`config.mk`:
```
export PLATFORM = asap7
export DESIGN_NAME = axis_rx_fifo_arb
export DESIGN_NICKNAME = d
export VERILOG_FILES = /design/src/rtl/axis_rx_fifo_arb.sv
export SDC_FILE = /design/constraint.sdc
export NUM_CORES = 1
export LEC_CHECK = 0
export ABC_AREA = 1
export BUFFER_PORTS_ARGS = -buffer_cell BUFx2_ASAP7_75t_R
export CAP_MARGIN = 10
export CORE_ASPECT_RATIO = 1.5
export CORE_UTILIZATION = 25
export CORNER = TC
export CTS_CLUSTER_DIAMETER = 10
export DETAILED_ROUTE_END_ITERATION = 12
export PLACE_DENSITY = 0.56
export SYNTH_ARGS = -nofsm -noshare
export SYNTH_HDL_FRONTEND = slang
export SYNTH_SLANG_ARGS = --single-unit
export TNS_END_PERCENT = 20
```
`constraint.sdc`:
```
# times in ps, capacitances in fF
create_clock -name rx_mac_aclk -period 480 [get_ports rx_mac_aclk]
set_clock_uncertainty 20 [all_clocks]
set_input_delay 48 -clock rx_mac_aclk [delete_from_list [all_inputs] [get_ports rx_mac_aclk]]
set_output_delay 48 -clock rx_mac_aclk [all_outputs]
set_load 5 [all_outputs]
```
`src/rtl/axis_rx_fifo_arb.sv`:
```
`default_nettype none
// ============================================================================
//  Module   : axis_rx_fifo_arb
//  Purpose  : Two-channel RX packet scheduler. Shares one AXIS master port
//             between two RX bridge FIFO pairs (64-bit data FIFO + 32-bit
//             byte-count FIFO). The arbiter works round-robin at packet
//             boundaries. It reads the packet's byte count, streams
//             ceil(bytes/8) data words, and generates tstrb/tlast.
//  Ports    : rx_mac_aclk/reset        - clock, sync active-high reset
//             rdempty_rf*/rdempty_rcf* - data / count FIFO empty flags
//             dataout_rf*/dataout_rcf* - FIFO outputs (1-cycle read latency)
//             rden_rf*/rden_rcf*       - FIFO read enables
//             rx_axis_mac_*            - AXIS master (tdata/tvalid/tlast/
//                                        tstrb out, tready in)
//             grant_ch, busy, pkt_done, len_err - status
//  Revision : 1.0  initial release
// ============================================================================
module axis_rx_fifo_arb #(
  parameter int          DATA_WIDTH = 64,
  parameter int          BCNT_WIDTH = 32,
  parameter logic [15:0] MAX_BYTES  = 16'd9600
) (
  input  logic                  rx_mac_aclk,
  input  logic                  reset,
  input  logic                  rdempty_rf0,
  input  logic                  rdempty_rf1,
  input  logic                  rdempty_rcf0,
  input  logic                  rdempty_rcf1,
  input  logic [DATA_WIDTH-1:0] dataout_rf0,
  input  logic [DATA_WIDTH-1:0] dataout_rf1,
  input  logic [BCNT_WIDTH-1:0] dataout_rcf0,
  input  logic [BCNT_WIDTH-1:0] dataout_rcf1,
  output logic                  rden_rf0,
  output logic                  rden_rf1,
  output logic                  rden_rcf0,
  output logic                  rden_rcf1,
  output logic [DATA_WIDTH-1:0] rx_axis_mac_tdata,
  output logic                  rx_axis_mac_tvalid,
  output logic                  rx_axis_mac_tlast,
  output logic [7:0]            rx_axis_mac_tstrb,
  input  logic                  rx_axis_mac_tready,
  output logic                  grant_ch,
  output logic                  busy,
  output logic                  pkt_done,
  output logic                  len_err
);

  localparam logic [2:0] S_IDLE  = 3'd0;
  localparam logic [2:0] S_RDCNT = 3'd1;
  localparam logic [2:0] S_LATCH = 3'd2;
  localparam logic [2:0] S_DATA  = 3'd3;
  localparam logic [2:0] S_DRAIN = 3'd4;

  // Output buffer entry: {last, strb[7:0], data}
  localparam int ENTRY_W = DATA_WIDTH + 9;

  logic [2:0]         r_state;
  logic               r_grant;
  logic               r_last_grant;
  logic [13:0]        r_words_left;
  logic [7:0]         r_last_strb;
  logic               r_rd_vld;      // read issued last cycle, data arrives now
  logic               r_rd_last;
  logic [7:0]         r_rd_strb;
  logic [ENTRY_W-1:0] r_buf [0:2];
  logic [1:0]         r_wptr;
  logic [1:0]         r_rptr;
  logic [1:0]         r_occ;

  logic               w_elig0;
  logic               w_elig1;
  logic               w_winner;
  logic [15:0]        w_bytes;
  logic [16:0]        w_bytes_rnd;
  logic               w_len_bad;
  logic [7:0]         w_last_strb;
  logic               w_rf_empty_g;
  logic               w_room;
  logic               w_issue;
  logic               w_tvalid;
  logic               w_pop;
  logic [ENTRY_W-1:0] w_head;
  logic [DATA_WIDTH-1:0] w_rd_data;
  logic               w_unused_cnt_lo;

  function automatic logic [1:0] f_inc(input logic [1:0] p);
    return (p == 2'd2) ? 2'd0 : p + 2'd1;
  endfunction

  assign w_elig0 = !rdempty_rcf0 && !rdempty_rf0;
  assign w_elig1 = !rdempty_rcf1 && !rdempty_rf1;
  // On a tie the channel that did not win last time goes next.
  assign w_winner = (w_elig0 && w_elig1) ? !r_last_grant : w_elig1;

  assign w_bytes     = r_grant ? dataout_rcf1[BCNT_WIDTH-1 -: 16] : dataout_rcf0[BCNT_WIDTH-1 -: 16];
  assign w_bytes_rnd = {1'b0, w_bytes} + 17'd7;
  assign w_len_bad   = (w_bytes == 16'd0) || (w_bytes > MAX_BYTES);
  assign w_last_strb = (w_bytes[2:0] == 3'd0) ? 8'hFF : ((8'h01 << w_bytes[2:0]) - 8'h01);
  assign w_unused_cnt_lo = &{1'b0, dataout_rcf0[BCNT_WIDTH-17:0], dataout_rcf1[BCNT_WIDTH-17:0]};

  // Buffered words plus the one possibly in flight must fit in 3 entries,
  // so a stalled consumer can never overflow the buffer.
  assign w_rf_empty_g = r_grant ? rdempty_rf1 : rdempty_rf0;
  assign w_room       = ({1'b0, r_occ} + {2'b00, r_rd_vld}) < 3'd3;
  assign w_issue      = (r_state == S_DATA) && (r_words_left != 14'd0) && !w_rf_empty_g && w_room;

  assign w_rd_data = r_grant ? dataout_rf1 : dataout_rf0;
  assign w_tvalid  = (r_occ != 2'd0);
  assign w_pop     = w_tvalid && rx_axis_mac_tready;
  assign w_head    = r_buf[r_rptr];

  // Read enables are suppressed during reset so no FIFO entry is consumed
  // while the controller is being cleared.
  assign rden_rcf0 = !reset && (r_state == S_RDCNT) && !r_grant;
  assign rden_rcf1 = !reset && (r_state == S_RDCNT) &&  r_grant;
  assign rden_rf0  = !reset && w_issue && !r_grant;
  assign rden_rf1  = !reset && w_issue &&  r_grant;

  // Head is masked when empty so idle outputs read as zero.
  assign rx_axis_mac_tvalid = w_tvalid;
  assign rx_axis_mac_tdata  = w_tvalid ? w_head[DATA_WIDTH-1:0] : '0;
  assign rx_axis_mac_tstrb  = w_tvalid ? w_head[DATA_WIDTH +: 8] : 8'h00;
  assign rx_axis_mac_tlast  = w_tvalid && w_head[ENTRY_W-1];

  assign grant_ch = r_grant;
  assign busy     = (r_state != S_IDLE);
  assign pkt_done = (r_state == S_DRAIN) && w_pop && w_head[ENTRY_W-1];
  assign len_err  = (r_state == S_LATCH) && w_len_bad;

  // Buffer storage carries no reset; the occupancy count decides validity.
  always_ff @(posedge rx_mac_aclk) begin
    if (!reset && r_rd_vld) begin
      r_buf[r_wptr] <= {r_rd_last, r_rd_strb, w_rd_data};
    end
  end

  always_ff @(posedge rx_mac_aclk) begin
    if (reset) begin
      r_state      <= S_IDLE;
      r_grant      <= 1'b0;
      r_last_grant <= 1'b1;
      r_words_left <= 14'd0;
      r_last_strb  <= 8'h00;
      r_rd_vld     <= 1'b0;
      r_rd_last    <= 1'b0;
      r_rd_strb    <= 8'h00;
      r_wptr       <= 2'd0;
      r_rptr       <= 2'd0;
      r_occ        <= 2'd0;
    end else begin
      r_rd_vld <= w_issue;
      if (w_issue) begin
        r_rd_last <= (r_words_left == 14'd1);
        r_rd_strb <= (r_words_left == 14'd1) ? r_last_strb : 8'hFF;
      end
      if (r_rd_vld) r_wptr <= f_inc(r_wptr);
      if (w_pop)    r_rptr <= f_inc(r_rptr);
      r_occ <= r_occ + {1'b0, r_rd_vld} - {1'b0, w_pop};

      case (r_state)
        S_IDLE: begin
          if (w_elig0 || w_elig1) begin
            r_grant      <= w_winner;
            r_last_grant <= w_winner;
            r_state      <= S_RDCNT;
          end
        end
        S_RDCNT: r_state <= S_LATCH;
        S_LATCH: begin
          if (w_len_bad) begin
            r_state <= S_IDLE;
          end else begin
            r_words_left <= w_bytes_rnd[16:3];
            r_last_strb  <= w_last_strb;
            r_state      <= S_DATA;
          end
        end
        S_DATA: begin
          if (w_issue) begin
            r_words_left <= r_words_left - 14'd1;
            if (r_words_left == 14'd1) r_state <= S_DRAIN;
          end
        end
        S_DRAIN: begin
          if (w_pop && w_head[ENTRY_W-1]) r_state <= S_IDLE;
        end
        default: r_state <= S_IDLE;
      endcase
    end
  end

endmodule
`default_nettype wire
```
`asap7_excerpts/config.mk`:
```
# Excerpt of asap7/config.mk
# The design's config.mk overrides what is set with ?=.
export DONT_USE_CELLS          = *x1p*_ASAP7* *xp*_ASAP7*
export DONT_USE_CELLS          += SDF* ICG*
export IO_PLACER_H             ?= M4
export IO_PLACER_V             ?= M5
export PLACE_DENSITY ?= 0.60
export MIN_ROUTING_LAYER       ?= M2
export MIN_CLK_ROUTING_LAYER   ?= M4
export MAX_ROUTING_LAYER       ?= M7
```
`asap7_excerpts/tech.lef`:
```
# Excerpt of asap7/lef/asap7_tech_1x_201209.lef
LAYER M2
  TYPE ROUTING ;
  DIRECTION HORIZONTAL ;
  WIDTH 0.018 ;
  PITCH 0.045 0.036 ;
END M2
LAYER M3
  TYPE ROUTING ;
  DIRECTION VERTICAL ;
  PITCH 0.036 ;
  WIDTH 0.018 ;
END M3
LAYER M4
  TYPE ROUTING ;
  DIRECTION HORIZONTAL ;
  PITCH 0.048 ;
  WIDTH 0.024 ;
END M4
LAYER M5
  TYPE ROUTING ;
  DIRECTION VERTICAL ;
  PITCH 0.048 ;
  WIDTH 0.024 ;
END M5
LAYER M6
  TYPE ROUTING ;
  DIRECTION HORIZONTAL ;
  PITCH 0.064 ;
  WIDTH 0.032 ;
END M6
LAYER M7
  TYPE ROUTING ;
  DIRECTION VERTICAL ;
  PITCH 0.064 ;
  WIDTH 0.032 ;
  TYPE ROUTING ;
  DIRECTION VERTICAL ;
END M7
# Excerpt of asap7/lef/asap7sc7p5t_28_R_1x_220121a.lef
SITE asap7sc7p5t
  CLASS CORE ;
  SIZE 0.054 BY 0.270 ;
END asap7sc7p5t
```
`asap7_excerpts/setRC.tcl`:
```
# Excerpt of asap7/setRC.tcl
# Resistance in kohm and capacitance in fF, per um of wire. Final timing uses extracted values instead.
set_layer_rc -layer M2 -resistance 4.62311E-02 -capacitance 1.84542E-01
set_layer_rc -layer M3 -resistance 3.63251E-02 -capacitance 1.53955E-01
set_layer_rc -layer M4 -resistance 2.03083E-02 -capacitance 1.89434E-01
set_layer_rc -layer M5 -resistance 1.93005E-02 -capacitance 1.71593E-01
set_layer_rc -layer M6 -resistance 1.18619E-02 -capacitance 1.76146E-01
set_layer_rc -layer M7 -resistance 1.25311E-02 -capacitance 1.47030E-01
set_wire_rc -signal -resistance 3.23151E-02 -capacitance 1.73323E-01
set_wire_rc -clock -resistance 5.13971E-02 -capacitance 1.44549E-01
```
`asap7_excerpts/cells.lib`:
```
/* Parts of the Liberty data used for synthesis and timing (excerpt, values as in the source).
   Cells: for some kinds of gate, the type with the most total area after synthesis of the first
   run. Some cells of the worst setup path after synthesis of the first run are included. Delay
   tables are given for some arcs of that path, cut to the rows and columns near its slews and
   loads. All files have the units and conditions of the first. Everything else is left out. */
/* asap7/lib/NLDM/asap7sc7p5t_AO_RVT_TT_nldm_211120.lib.gz */
library (asap7sc7p5t_AO_RVT_TT_nldm_211120) {
  delay_model : table_lookup;
  capacitive_load_unit (1,ff);
  leakage_power_unit : "1pW";
  time_unit : "1ps";
  voltage_unit : "1V";
  nom_temperature : 25;
  nom_voltage : 0.7;
  operating_conditions (PVT_0P7V_25C) {
    process : 1;
    temperature : 25;
    voltage : 0.7;
  }
  cell (AOI21x1_ASAP7_75t_R) {
    area : 0.11664;
    leakage_power () {
      value : 126.959;
    }
    pin (Y) {
      direction : output;
      function : "(!A1 * !B) + (!A2 * !B)";
    }
    pin (A1) {
      direction : input;
      capacitance : 1.11252;
      rise_capacitance : 1.09883;
      fall_capacitance : 1.11252;
    }
    pin (A2) {
      direction : input;
      capacitance : 0.963289;
      rise_capacitance : 0.963289;
      fall_capacitance : 0.962465;
    }
    pin (B) {
      direction : input;
      capacitance : 1.13437;
      rise_capacitance : 1.13437;
      fall_capacitance : 1.1324;
    }
  }
}
/* asap7/lib/NLDM/asap7sc7p5t_INVBUF_RVT_TT_nldm_220122.lib.gz */
library (asap7sc7p5t_INVBUF_RVT_TT_nldm_211120) {
  lu_table_template (delay_template_7x7_x1) {
    variable_1 : input_net_transition;
    variable_2 : total_output_net_capacitance;
  }
  cell (BUFx2_ASAP7_75t_R) {
    area : 0.0729;
    pin (Y) {
      direction : output;
      function : "A";
      timing () {
        related_pin : "A";
        timing_sense : positive_unate;
        timing_type : combinational;
        cell_rise (delay_template_7x7_x1) {
          index_1 ("20, 40, 80");
          index_2 ("2.88, 5.76, 11.52, 23.04");
          values ( \
            "25.515, 31.5351, 43.0399, 65.9169", \
            "31.04, 37.1229, 48.6769, 71.4952", \
            "38.488, 44.615, 56.2311, 79.1033" \
          );
        }
      }
    }
    pin (A) {
      direction : input;
      capacitance : 0.534279;
      rise_capacitance : 0.534279;
      fall_capacitance : 0.53423;
    }
  }
  cell (INVx1_ASAP7_75t_R) {
    area : 0.04374;
    pin (Y) {
      direction : output;
      function : "!A";
      timing () {
        related_pin : "A";
        timing_sense : negative_unate;
        timing_type : combinational;
        cell_rise (delay_template_7x7_x1) {
          index_1 ("5, 10, 20");
          index_2 ("0.72, 1.44, 2.88, 5.76");
          values ( \
            "6.90715, 9.84125, 15.5755, 26.9756", \
            "8.69936, 11.6159, 17.3129, 28.738", \
            "11.5932, 15.2686, 21.1646, 32.4575" \
          );
        }
      }
    }
    pin (A) {
      direction : input;
      capacitance : 0.619928;
      rise_capacitance : 0.619928;
      fall_capacitance : 0.619647;
    }
  }
}
/* asap7/lib/NLDM/asap7sc7p5t_SEQ_RVT_TT_nldm_220123.lib */
library (asap7sc7p5t_SEQ_RVT_TT_nldm_220123) {
  lu_table_template (delay_template_7x7) {
    variable_1 : input_net_transition;
    variable_2 : total_output_net_capacitance;
  }
  cell (DFFHQNx1_ASAP7_75t_R) {
    area : 0.2916;
    leakage_power () {
      value : 229.737;
    }
    pin (QN) {
      direction : output;
      function : "IQN";
      timing () {
        related_pin : "CLK";
        timing_sense : non_unate;
        timing_type : rising_edge;
        cell_fall (delay_template_7x7) {
          index_1 ("5, 10, 20");
          index_2 ("2.88, 5.76, 11.52");
          values ( \
            "58.9449, 71.3712, 92.0028", \
            "60.6831, 73.1098, 93.7363", \
            "63.9543, 76.3841, 97.0178" \
          );
        }
      }
    }
    pin (CLK) {
      direction : input;
      capacitance : 0.474736;
      rise_capacitance : 0.474467;
      fall_capacitance : 0.474736;
    }
    pin (D) {
      direction : input;
      capacitance : 0.558822;
      rise_capacitance : 0.558822;
      fall_capacitance : 0.555706;
    }
    ff (IQN,IQNN) {
      clocked_on : "CLK";
      next_state : "!D";
    }
  }
}
/* asap7/lib/NLDM/asap7sc7p5t_SIMPLE_RVT_TT_nldm_211120.lib.gz */
library (asap7sc7p5t_SIMPLE_RVT_TT_nldm_211120) {
  lu_table_template (delay_template_7x7_x1) {
    variable_1 : input_net_transition;
    variable_2 : total_output_net_capacitance;
  }
  cell (AND2x2_ASAP7_75t_R) {
    area : 0.08748;
    leakage_power () {
      value : 149.786;
    }
    pin (Y) {
      direction : output;
      function : "(A * B)";
      timing () {
        related_pin : "B";
        timing_sense : positive_unate;
        timing_type : combinational;
        cell_fall (delay_template_7x7_x1) {
          index_1 ("20, 40");
          index_2 ("1.44, 2.88");
          values ( \
            "24.3725, 27.4639", \
            "30.8326, 34.0313" \
          );
        }
      }
    }
    pin (A) {
      direction : input;
      capacitance : 0.483326;
      rise_capacitance : 0.483326;
      fall_capacitance : 0.470103;
    }
    pin (B) {
      direction : input;
      capacitance : 0.526322;
      rise_capacitance : 0.526025;
      fall_capacitance : 0.526322;
    }
  }
  cell (NOR2x1_ASAP7_75t_R) {
    area : 0.08748;
    pin (Y) {
      direction : output;
      function : "(!A * !B)";
      timing () {
        related_pin : "A";
        timing_sense : negative_unate;
        timing_type : combinational;
        cell_fall (delay_template_7x7_x1) {
          index_1 ("20, 40, 80");
          index_2 ("1.44, 2.88, 5.76");
          values ( \
            "16.4268, 21.2972, 30.6636", \
            "21.9899, 28.065, 37.7846", \
            "29.4085, 37.7984, 50.833" \
          );
        }
      }
    }
    pin (A) {
      direction : input;
      capacitance : 1.00136;
      rise_capacitance : 0.963743;
      fall_capacitance : 1.00136;
    }
    pin (B) {
      direction : input;
      capacitance : 1.01718;
      rise_capacitance : 1.01718;
      fall_capacitance : 1.01471;
    }
  }
}
```
# ---- Use of the excerpt's cells after synthesis of the first run
# lib_cell n total_area_um2
set synth_cell_usage {}
lappend synth_cell_usage {DFFHQNx1 264 76.982}
lappend synth_cell_usage {AOI21x1 216 25.194}
lappend synth_cell_usage {AND2x2 228 19.945}
lappend synth_cell_usage {NOR2x1 142 12.422}
lappend synth_cell_usage {BUFx2 107 7.800}
lappend synth_cell_usage {INVx1 136 5.949}
lappend synth_cell_usage {{other types (27)} 550 62.563}
lappend synth_cell_usage {total 1643 210.856}

# ---- Cell delays on the worst setup path before layout of the first run
# OpenSTA, ideal clock, no wires.
dict set report synth_launch {
  path_type {reg2out}
  launch_clock_arrival_ps 0.0
}
# lib_cell pins edges input_slew_ps load_cap_fF cell_delay_ps
set synth_arcs {}
lappend synth_arcs {DFFHQNx1 {CLK to QN} {rise to fall} 0.0 4.11 62.5}
lappend synth_arcs {AND2x2 {A to Y} {fall to fall} 42.7 1.63 33.2}
lappend synth_arcs {AND3x1 {A to Y} {fall to fall} 11.6 2.37 22.0}
lappend synth_arcs {INVx1 {A to Y} {fall to rise} 19.2 2.08 17.6}
lappend synth_arcs {NOR2x1 {A to Y} {rise to fall} 22.6 3.10 22.9}
lappend synth_arcs {AND2x2 {B to Y} {fall to fall} 31.0 2.11 29.4}
lappend synth_arcs {NOR2x1 {B to Y} {fall to rise} 12.5 4.30 24.7}
lappend synth_arcs {BUFx2 {A to Y} {rise to rise} 41.3 6.88 39.6}
lappend synth_arcs {AND3x1 {A to Y} {rise to rise} 34.2 5.00 48.6}
dict set report synth_path_end {
  t_arrival_ps 300.4
  required_time_ps 412.0
  path_slack_ps 111.6
}

==> results of run 1 <==
## per-stage QoR
step,cell area (um2),hold slack [ps],std cells,util,setup WS [ps]
after global routing,266,3.72,2448,0.317,-8.30
after global placement,231,33.4,2074,0.276,57.0
after detailed placement,231,34.5,2074,0.276,53.8
after CTS,262,1.92,2425,0.313,-10.4
after floorplan,211,30.8,1643,-,112
final,266,8.28,2448,0.317,8.01
## timing repair
action	4_1_cts	5_1_grt
hold buffers	320	0
resized for setup	4	27
hold endpoints to repair	204	0
gates cloned	0	3
setup buffers	1	20
pin swaps	0	11
endpoints found under the setup margin	4	4
## layer usage
layer	global-route usage	share of wire
M5	0.0118	0.025
M6	0	0
M7	0	0
M4	0.0112	0.054
M3	0.151	0.53
M2	0.141	0.39
## synthesized netlist by cell type, types with 6 or more instances
cell	count	area share
DFFHQNx1	264	0.37
AND2x2	228	0.095
AOI21x1	216	0.12
NOR2x1	142	0.059
INVx1	136	0.028
NAND2x1	129	0.054
AO21x1	111	0.046
BUFx2	107	0.037
OA211x2	74	0.041
AOI211x1	72	0.060
OAI21x1	46	0.025
OA21x2	21	0.010
NOR2x2	17	0.012
AND3x1	13	0.0054
OR3x1	11	0.0046
AND2x4	7	0.0048
NAND2x2	7	0.0048
NAND3x1	6	0.0046
XOR2x2	6	0.0046
## sequential cells by signal, indices dropped and copies added (netlist names), named ones only
name,flops
r_last_grant,1
grant_ch,1
r_rd_last,1
r_state,3
r_occ,2
r_last_strb,8
r_wptr,2
r_rd_strb,8
r_rptr,2
r_rd_vld,1
r_buf,219
r_words_left,14
## where the power goes
group	leakage (nW)	internal, W	switching, W
registers	57.4	0.000700	0.0000132
clock network	10.7	0.000287	0.000251
logic	187	0.000176	0.000178
total	255	0.00116	0.000442
## worst max-delay path, cell delays in order (launching register included)
cell and delay (ps):
DFFHQNx3 90, BUFx12f 29, BUFx6f 19, BUFx6f 19
NAND2x2 12, OAI21x1 19, AO21x1 28, AOI21x1 13
NAND2x1 12, AOI21x1 18, INVx1 11, AND2x2 22
BUFx6f 20
## logic make-up (layout without fill, tap and decap cells)
kind of cell / after synthesis / in the layout
simple gates: 570 / 570
buf+inv: 255 / 798
flops: 264 / 264
compound gates: 547 / 547
xor+xnor: 7 / 7
## cell type report
| class | count | area, um2 |
|---|---|---|
| clock buffers | 27 | 6.50 |
| repair inverters | 1 | 0.0875 |
| inverters | 138 | 6.30 |
| well taps | 262 | 7.64 |
| repair buffers | 629 | 48.2 |
| flip-flops and latches | 264 | 77.1 |
| multi-input cells | 1124 | 119 |
| fillers | 3707 | 571 |
| clock inverters | 3 | 0.904 |
## worst max-delay path by stage
stage	endpoint	slack (ps)
floorplan	rden_rf0	112
global placement	r_words_left[2]$_SDFFE_PP0P_	57
detailed placement	r_words_left[1]$_SDFFE_PP0P_	54
CTS	len_err	-10
global route	len_err	-8
finish	len_err	8
==> results by group, run 1 <==
Critical path
  • Critical Path AT: 404 ps
  • Worst R2R Path Depth: 14
  • CP Launch Point: grant_ch$_SDFFE_PP0P_
  • Critical-path maximum fanout: 7
  • Worst r2r dst: r_words_left[1]$_SDFFE_PP0P_
  • Critical Path Start Type: flip-flop
  • Worst EP required: between 400 and 500 ps
  • R2R Path Start: grant_ch$_SDFFE_PP0P_
  • CP Class: reg -> out
  • CP endpoint kind: output pin
  • Worst R2R Setup Slack: 58 ps

Routing
  • Length of the first detailed-routing pass in iterations: 4
  • Final Routed Wirelength: 5.36 mm
  • Wl on M2: 2.09 mm
  • Drt drc: 0
  • M4 wire len: around 290 um
  • DRT antenna net count: 0
  • Initial drt markers: 197
  • Routed vias/inst: 6.49
  • DR vias: 15884
  • Avg WL per Cell: 2.19 um
  • M3 wire len: between 2 and 3 mm

Outcome
  • Run status: finished clean

STA
  • Tcrit/Tclk final: 0.983
  • Slew HR: 0.406
  • Setup TNS: 0 ps
  • Final slew viol count: 0
  • Crit path time final: 472 ps
  • Final hold viol count: 0
  • Final setup violation count: 0
  • F_max: 2120 MHz
  • Worst slew pin tran: between 150 and 200 ps
  • RSZ-0062 raised after global routing: true

Pwr
  • P_leak: 255 nW
  • Tot Pwr: 0.00160 W
  • PwrDens: roughly 6000 nW/um2
  • Max VDD drop: 2.41 mV

Clocking
  • CTS buffer count: 17
  • H-tree Lvls: 1
  • Worst-path clk slew: 17 ps
  • Root buf cell: BUFx8
  • CTS Buffer Depth: 3
  • CTS tree: built
  • Clock sink count: 264
  • Worst-skew pair later-pin latency: slightly below 90 ps

Worst hold path
  • Hold Path Sink: r_state[0]$_SDFFE_PP0P_
  • Hold path cells: 5
  • Min-delay src: rdempty_rcf0
  • Hold Crit Class: in -> reg

GRT
  • Number of global-route vias before repair: about 16000
  • Gr usage total: 0.0656
  • First-pass GRT wire length: 8.20 mm
  • Global route overflow: 0
  • Pin count of the biggest net entering global routing: 74

Floorplan
  • Num rows: ~130
  • Die Ht: 37.6 um
  • Initial core utilization: 0.252
  • I/O pin total: 281
  • Area of the die: 966 um2
  • Die W: 25.7 um
  • Core Region: 837 um2

Flow run
  • Max Cap Violations: 0

Synthesis
  • Main combinational cell family by area after synthesis: compound AO/OA/AOI/OAI gates
  • Fraction of the mapped netlist area in simple logic gates: 0.248
  • Adder-cell share of the synthesized area: 0
  • Synth Instances: 1643
  • Yosys warns: 1
  • XOR/XNOR share of the synthesized area: 0.00532
  • Synth Area per Inst: 0.128 um2
  • Post-synthesis compound-gate area fraction: 0.307
  • Top_reg_cell synth: DFFHQNx1
  • Yosys reg bits: 264
  • Post-synthesis sequential area ratio: 0.365
  • FFs w/ async S/R, synth: 0
  • Mapped Nets: between 1500 and 2000
  • Netlist cell types: 33
  • Post-Syn Area: 211 um2

Layout
  • Nets: 2374
  • Leading cell type in the layout, fill and taps excluded: BUFx2
  • P&R area growth vs syn: 25.9%
  • Share of cells above drive strength 1: 0.479
  • Most frequent cells in the layout: BUFx2, DFFHQNx1, AND2x2, AOI21x1, NOR2x1
  • # diodes: 0

Place
  • I/O Buffers: 248
  • GPL Wtd Cong: 0.536
  • HPWL after DPL: 3.52 mm
Power figures use the tool's default switching activity.
==> run 2, diff against run 1 <==
Settings changed: CORE_UTILIZATION 25 to 57, PLACE_DENSITY 0.56 to 0.94.
==> results by group, run 2 (synthesized netlist as in run 1, its figures left out) <==
STA
  • Final slew viol count: 0 (unchanged)
  • Crit path time final: 480 ps (was 472 ps)
  • RSZ-0062 raised after global routing: true (unchanged)
  • Worst slew pin tran: 224 ps (was 190 ps)
  • Final hold slack: 3.08 ps (was 8.28 ps)
  • F_max: 2090 MHz (was 2120 MHz)
  • Slew HR: 0.301 (was 0.406)
  • Final setup violation count: 0 (unchanged)
  • Setup ws final: 0.409 ps (was 8.01 ps)
  • Tcrit/Tclk final: 0.999 (was 0.983)
  • Final hold viol count: 0 (unchanged)

Floorplan
  • Core Region: 364 um2 (was 837 um2)
  • Initial core utilization: 0.580 (was 0.252)
  • Die W: 17.7 um (was 25.7 um)
  • Area of the die: 452 um2 (was 966 um2)
  • Die Ht: 25.6 um (was 37.6 um)
  • Num rows: 86 (was 131)
  • I/O pin total: 281 (unchanged)

Pwr
  • Tot Pwr: 0.00155 W (was 0.00160 W)
  • PwrDens: 6070 nW/um2 (was 6040 nW/um2)
  • Max VDD drop: 5.11 mV (was 2.41 mV)
  • P_leak: 243 nW (was 255 nW)

Routing
  • Initial drt markers: 305 (was 197)
  • DRT antenna net count: 0 (unchanged)
  • Avg WL per Cell: 2.29 um (was 2.19 um)
  • Drt drc: 0 (unchanged)
  • Length of the first detailed-routing pass in iterations: 4 (unchanged)
  • DR vias: 16537 (was 15884)
  • Final Routed Wirelength: 5.16 mm (was 5.36 mm)
  • Routed vias/inst: 7.34 (was 6.49)

Place
  • HPWL after DPL: 3.01 mm (was 3.52 mm)
  • I/O Buffers: 248 (unchanged)
  • Setup Slack @ Placement: 43.7 ps (was 53.8 ps)
  • Placement Cell Area: 228 um2 (was 231 um2)
  • GPL Wtd Cong: 0.548 (was 0.536)

GRT
  • Pin count of the biggest net entering global routing: 84 (was 74)
  • First-pass GRT wire length: 7.83 mm (was 8.20 mm)
  • Global route overflow: 0 (unchanged)
  • Number of global-route vias before repair: 15790 (was 15855)
  • Gr usage total: 0.131 (was 0.0656)

Layout
  • P&R area growth vs syn: 20.8% (was 25.9%)
  • Finished Cell Area: 255 um2 (was 266 um2)
  • Largest regs: r_buf: 219 flops, r_words_left: 14 flops (unchanged)
  • Max reg flops: 219 (unchanged)
  • Share of cells above drive strength 1: 0.453 (was 0.479)
  • Most frequent cells in the layout: BUFx2, DFFHQNx1, AND2x2, AOI21x1, NOR2x1 (unchanged)
  • Leading cell type in the layout, fill and taps excluded: BUFx2 (unchanged)
  • Most flop-heavy register: r_buf (unchanged)
  • Nets: 2274 (was 2374)
  • # diodes: 0 (unchanged)

Critical path
  • CP endpoint kind: output pin (unchanged)
  • Worst R2R Path Depth: 14 (unchanged)
  • Worst EP required: 412 ps (about the same)
  • Critical-path maximum fanout: 6 (was 7)
  • R2R Path Start: grant_ch$_SDFFE_PP0P_ (unchanged)
  • Max incr delay on CP: 73 ps (was 90 ps)
  • Worst r2r dst: r_words_left[1]$_SDFFE_PP0P_ (unchanged)
  • Critical Path Start Type: flip-flop (unchanged)
  • Slowest CP cell: DFFHQNx3 (unchanged)
  • Critical Path AT: 412 ps (was 404 ps)
  • CP Class: reg -> out (unchanged)
  • Crit path cell chain: BUFx6f, BUFx12f, BUFx3, OAI21x1, OR2x2, NOR2x1, NAND2x1, NOR2x1, AOI21x1, INVx1, AND2x2, BUFx6f (was BUFx12f, BUFx6f, BUFx6f, NAND2x2, OAI21x1, AO21x1, AOI21x1, NAND2x1, AOI21x1, INVx1, AND2x2, BUFx6f)
  • Worst R2R Setup Slack: 51 ps (was 58 ps)

Worst hold path
  • Hold Path Sink: r_buf[0][11]$_DFFE_PP_ (was r_state[0]$_SDFFE_PP0P_)
  • Hold path cells: 5 (unchanged)
  • Hold Crit Class: in -> reg (unchanged)
  • Min-delay src: dataout_rf0[11] (was rdempty_rcf0)

Clocking
  • Clock sink count: 264 (unchanged)
  • Worst-skew pair later-pin latency: 84 ps (was 87 ps)
  • CTS buffer count: 14 (was 17)
  • CTS tree: built (unchanged)
  • H-tree Lvls: 1 (unchanged)
  • Root buf cell: BUFx8 (unchanged)
  • Worst-path clk slew: 19 ps (was 17 ps)
  • CTS Buffer Depth: 3 (unchanged)

Outcome
  • Run status: finished clean (unchanged)

Flow run
  • Max Cap Violations: 0 (unchanged)
run 2: cell types whose count changed in the layout (fill, tap and decap cells not counted), moves of 3 or more:
cell	before	now
BUFx2	572	468
NOR2x2	19	23
NAND2x2	16	13
NAND2x1	120	123
BUFx6f	15	12
NOR2x1	140	136
BUFx3	40	46
run 2: metal layers:
metal | up-vias | track usage | wire length [um]
M7 | - | 0 | 0
M6 | 0 | 0 | 0
M5 | 0 | 0.0225 | 135
M4 | 152 | 0.0248 | 540
M3 | 1216 | 0.317 | 2920
M2 | 8879 | 0.259 | 1570
M1 | 6290 | - | -
run 2: repair_timing:
action | 4_1_cts | 5_1_grt
hold buffers | 223 | 0
gates resized for setup | 9 | 26
endpoints found under the hold margin | 194 | 0
cloned | 1 | 1
setup buffers | 8 | 22
setup endpoints to repair | 3 | 3
pin swaps | 3 | 24
run 2: final cells by class:
type	count	area (um2)
multi-input combinational	1124	119
fill	1366	109
sequential	264	77.1
timing repair buffer	533	41.4
inverter	138	6.27
clock buffer	20	5.69
tap	172	5.02
clock inverter	3	0.277
run 2: per-stage QoR:
step,TNS (ps),instances,util
6_report,0,2254,0.700
5_1_grt,-8.46,2254,0.700
4_1_cts,-6.42,2231,0.691
3_5_place_dp,0,1976,0.627
3_3_place_gp,0,1976,0.627
2_1_floorplan,0,1643,-
run 2: worst max-delay path by stage:
| stage | from | end | slack, ps | depth (start not counted) |
|---|---|---|---|---|
| final | grant_ch$_SDFFE_PP0P_ | len_err | 0.4 | 12 |
| after global routing | grant_ch$_SDFFE_PP0P_ | len_err | -8 | 12 |
| after CTS | grant_ch$_SDFFE_PP0P_ | len_err | -6 | 12 |
| after detailed placement | grant_ch$_SDFFE_PP0P_ | r_last_strb[0]$_SDFFE_PP0P_ | 44 | 11 |
| after global placement | grant_ch$_SDFFE_PP0P_ | r_last_strb[0]$_SDFFE_PP0P_ | 46 | 11 |
| after floorplan | r_words_left[9]$_SDFFE_PP0P_ | rden_rf0 | 112 | 8 |
run 2: worst max-delay path: cells and delay by family, from the launching register on:
family / cells / cell delay [ps]
compound gates: 2 / 50
simple gates: 5 / 98
buf+inv: 5 / 101
flops: 1 / 73
run 2: power by group:
group          switching (W)  total [W]  internal [W]
Clock               0.000222   0.000477      0.000255
Sequential         0.0000132   0.000711      0.000698
Combinational       0.000186   0.000359      0.000173
==> run 3, diff against run 2 <==
Settings changed: SETUP_SLACK_MARGIN set to 5.0.
==> results by group, run 3 (synthesized netlist as in run 1, its figures left out) <==
Pwr
  • Clock share of power: 0.310 (was 0.308)
  • Logic gate share of total power: 0.229 (was 0.232)
  • Internal Power: 0.00112 W (was 0.00113 W)
  • P_leak: 241 nW (was 243 nW)
  • PwrDens: 6080 nW/um2 (was 6070 nW/um2)
  • Sw Ratio: 0.272 (about the same)
  • Switching power: 0.000419 W (was 0.000421 W)
  • Seq pwr share: 0.462 (was 0.460)
  • Max VDD drop: 5.11 mV (about the same)

Floorplan
  • Initial core utilization: 0.580 (unchanged)
  • Num rows: 86 (unchanged)
  • Area of the die: 452 um2 (unchanged)
  • Die Ht: 25.6 um (unchanged)
  • Die W: 17.7 um (unchanged)
  • I/O pin total: 281 (unchanged)
  • Core Region: 364 um2 (unchanged)

STA
  • Final hold viol count: 0 (unchanged)
  • RSZ-0062 raised after global routing: true (unchanged)
  • Setup TNS: 0 ps (unchanged)
  • Slew HR: 0.276 (was 0.301)
  • Final setup violation count: 0 (unchanged)
  • F_max: 2140 MHz (was 2090 MHz)
  • Final slew viol count: 0 (unchanged)
  • Worst slew pin tran: 232 ps (was 224 ps)
  • Crit path time final: 468 ps (was 480 ps)
  • Tcrit/Tclk final: 0.974 (was 0.999)

GRT
  • First-pass GRT wire length: 7.93 mm (was 7.83 mm)
  • Number of global-route vias before repair: 15972 (was 15790)
  • Pin count of the biggest net entering global routing: 84 (unchanged)
  • Gr usage total: 0.132 (was 0.131)
  • Global route overflow: 0 (unchanged)

Place
  • HPWL after DPL: 3.01 mm (unchanged)
  • GPL Wtd Cong: 0.548 (unchanged)
  • Placed insts: 1976 (unchanged)
  • I/O Buffers: 248 (unchanged)

Clocking
  • Worst-path clk slew: 19 ps (about the same)
  • Clock sink count: 264 (unchanged)
  • CTS Buffer Depth: 3 (unchanged)
  • CTS buffer count: 14 (unchanged)
  • Worst-skew pair later-pin latency: 84 ps (about the same)
  • CTS tree: built (unchanged)
  • H-tree Lvls: 1 (unchanged)
  • Root buf cell: BUFx8 (unchanged)

Layout
  • Largest regs: r_buf: 219 flops, r_words_left: 14 flops (unchanged)
  • P&R area growth vs syn: 20.1% (was 20.8%)
  • Max reg flops: 219 (unchanged)
  • Nets: 2267 (was 2274)
  • # diodes: 0 (unchanged)
  • FILL cells: 1374 (was 1366)
  • Final non-filler cell total: 2247 (was 2254)
  • Most frequent cells in the layout: BUFx2, DFFHQNx1, AND2x2, AOI21x1, NOR2x1 (unchanged)
  • Most flop-heavy register: r_buf (unchanged)
  • Share of cells above drive strength 1: 0.448 (was 0.453)
  • Leading cell type in the layout, fill and taps excluded: BUFx2 (unchanged)

Routing
  • DRT antenna net count: 0 (unchanged)
  • Wl on M2: 1.57 mm (about the same)
  • Final Routed Wirelength: 5.12 mm (was 5.16 mm)
  • M3 wire len: 2.86 mm (was 2.92 mm)
  • Avg WL per Cell: 2.28 um (was 2.29 um)
  • DR vias: 16454 (was 16537)
  • Drt drc: 0 (unchanged)
  • Routed vias/inst: 7.32 (was 7.34)
  • Length of the first detailed-routing pass in iterations: 4 (unchanged)
  • Initial drt markers: 306 (was 305)
  • M4 wire len: 527 um (was 540 um)

Outcome
  • Run status: finished clean (unchanged)

Critical path
  • CP endpoint kind: output pin (unchanged)
  • Critical-path maximum fanout: 8 (was 6)
  • Worst EP required: 412 ps (about the same)
  • CP Class: reg -> out (unchanged)
  • Critical Path AT: 400 ps (was 412 ps)
  • Critical Path Start Type: flip-flop (unchanged)

Flow run
  • Max Cap Violations: 0 (unchanged)

Worst hold path
  • Hold Crit Class: in -> reg (unchanged)
run 3: area by class of cell:
cell class / count / area, um2 / share of cell area
clock buffer: 20 / 5.69 / 0.0225
clock inverter: 3 / 0.277 / 0.00109
inverter: 138 / 6.27 / 0.0248
multi-input combinational: 1124 / 118 / 0.468
sequential: 264 / 77.1 / 0.304
tap: 172 / 5.02 / 0.0198
timing repair buffer: 526 / 40.4 / 0.160
run 3: per-stage QoR:
stage	total power [W]	hold WS [ps]	utilization	worst slack, ps	instance area [um2]
floorplan	0.000980	30.8	-	112	211
global placement	0.00102	34.2	0.627	46.1	228
detailed placement	0.00102	35.7	0.627	43.7	228
CTS	0.00153	0.0388	0.693	7.95	252
global route	0.00157	1.13	0.696	0.527	253
finish	0.00154	3.62	0.696	12.3	253
run 3: routing by layer:
layer | share of wire | GRT usage | vias to the layer above
M1 | - | - | 6276
M2 | 0.31 | 0.258 | 8823
M3 | 0.56 | 0.323 | 1189
M4 | 0.10 | 0.0251 | 166
M5 | 0.032 | 0.0250 | 0
M6 | 0 | 0 | 0
M7 | 0 | 0 | -
run 3: path summary, 6_finish.rpt:
| path | from | slack (ps) | to | depth (start not counted) |
|---|---|---|---|---|
| worst max-delay path | grant_ch$_SDFFE_PP0P_ | 12 | len_err | 12 |
| worst min-delay path | dataout_rf0[13] | 4 | r_buf[0][13]$_DFFE_PP_ | 5 |
| worst max register to register | grant_ch$_SDFFE_PP0P_ | 64 | r_words_left[1]$_SDFFE_PP0P_ | 14 |
| worst min register to register | r_last_strb[1]$_SDFFE_PP0P_ | 40 | r_rd_strb[1]$_SDFFE_PP0P_ | 1 |
run 3: critical path, stage by stage, from the launching register on:
cell      delay (ps)
DFFHQNx3          78
BUFx12f           26
BUFx12f           20
BUFx3             21
OAI21x1           20
NAND2x1           21
NAND2x1           21
AOI21x1           14
NAND2x1           16
AOI21x1           17
INVx1             12
AND2x2            21
BUFx3             23
run 3: power by group through the flow:
stage / Clock [W] / Sequential (W) / Combinational (W)
4_1_cts: 0.000476 / 0.000713 / 0.000340
3_3_place_gp: 0 / 0.000735 / 0.000284
6_report: 0.000477 / 0.000711 / 0.000352
5_1_grt: 0.000492 / 0.000712 / 0.000365
2_1_floorplan: 0 / 0.000733 / 0.000247
3_5_place_dp: 0 / 0.000735 / 0.000289
run 3: timing repair:
action / in CTS / in global routing
endpoints found under the setup margin: 3 / 3
endpoints found under the hold margin: 194 / 0
gates resized for setup: 12 / 7
setup buffers: 13 / 8
gates cloned: 3 / 1
hold buffers: 223 / 0
pin swaps: 1 / 6
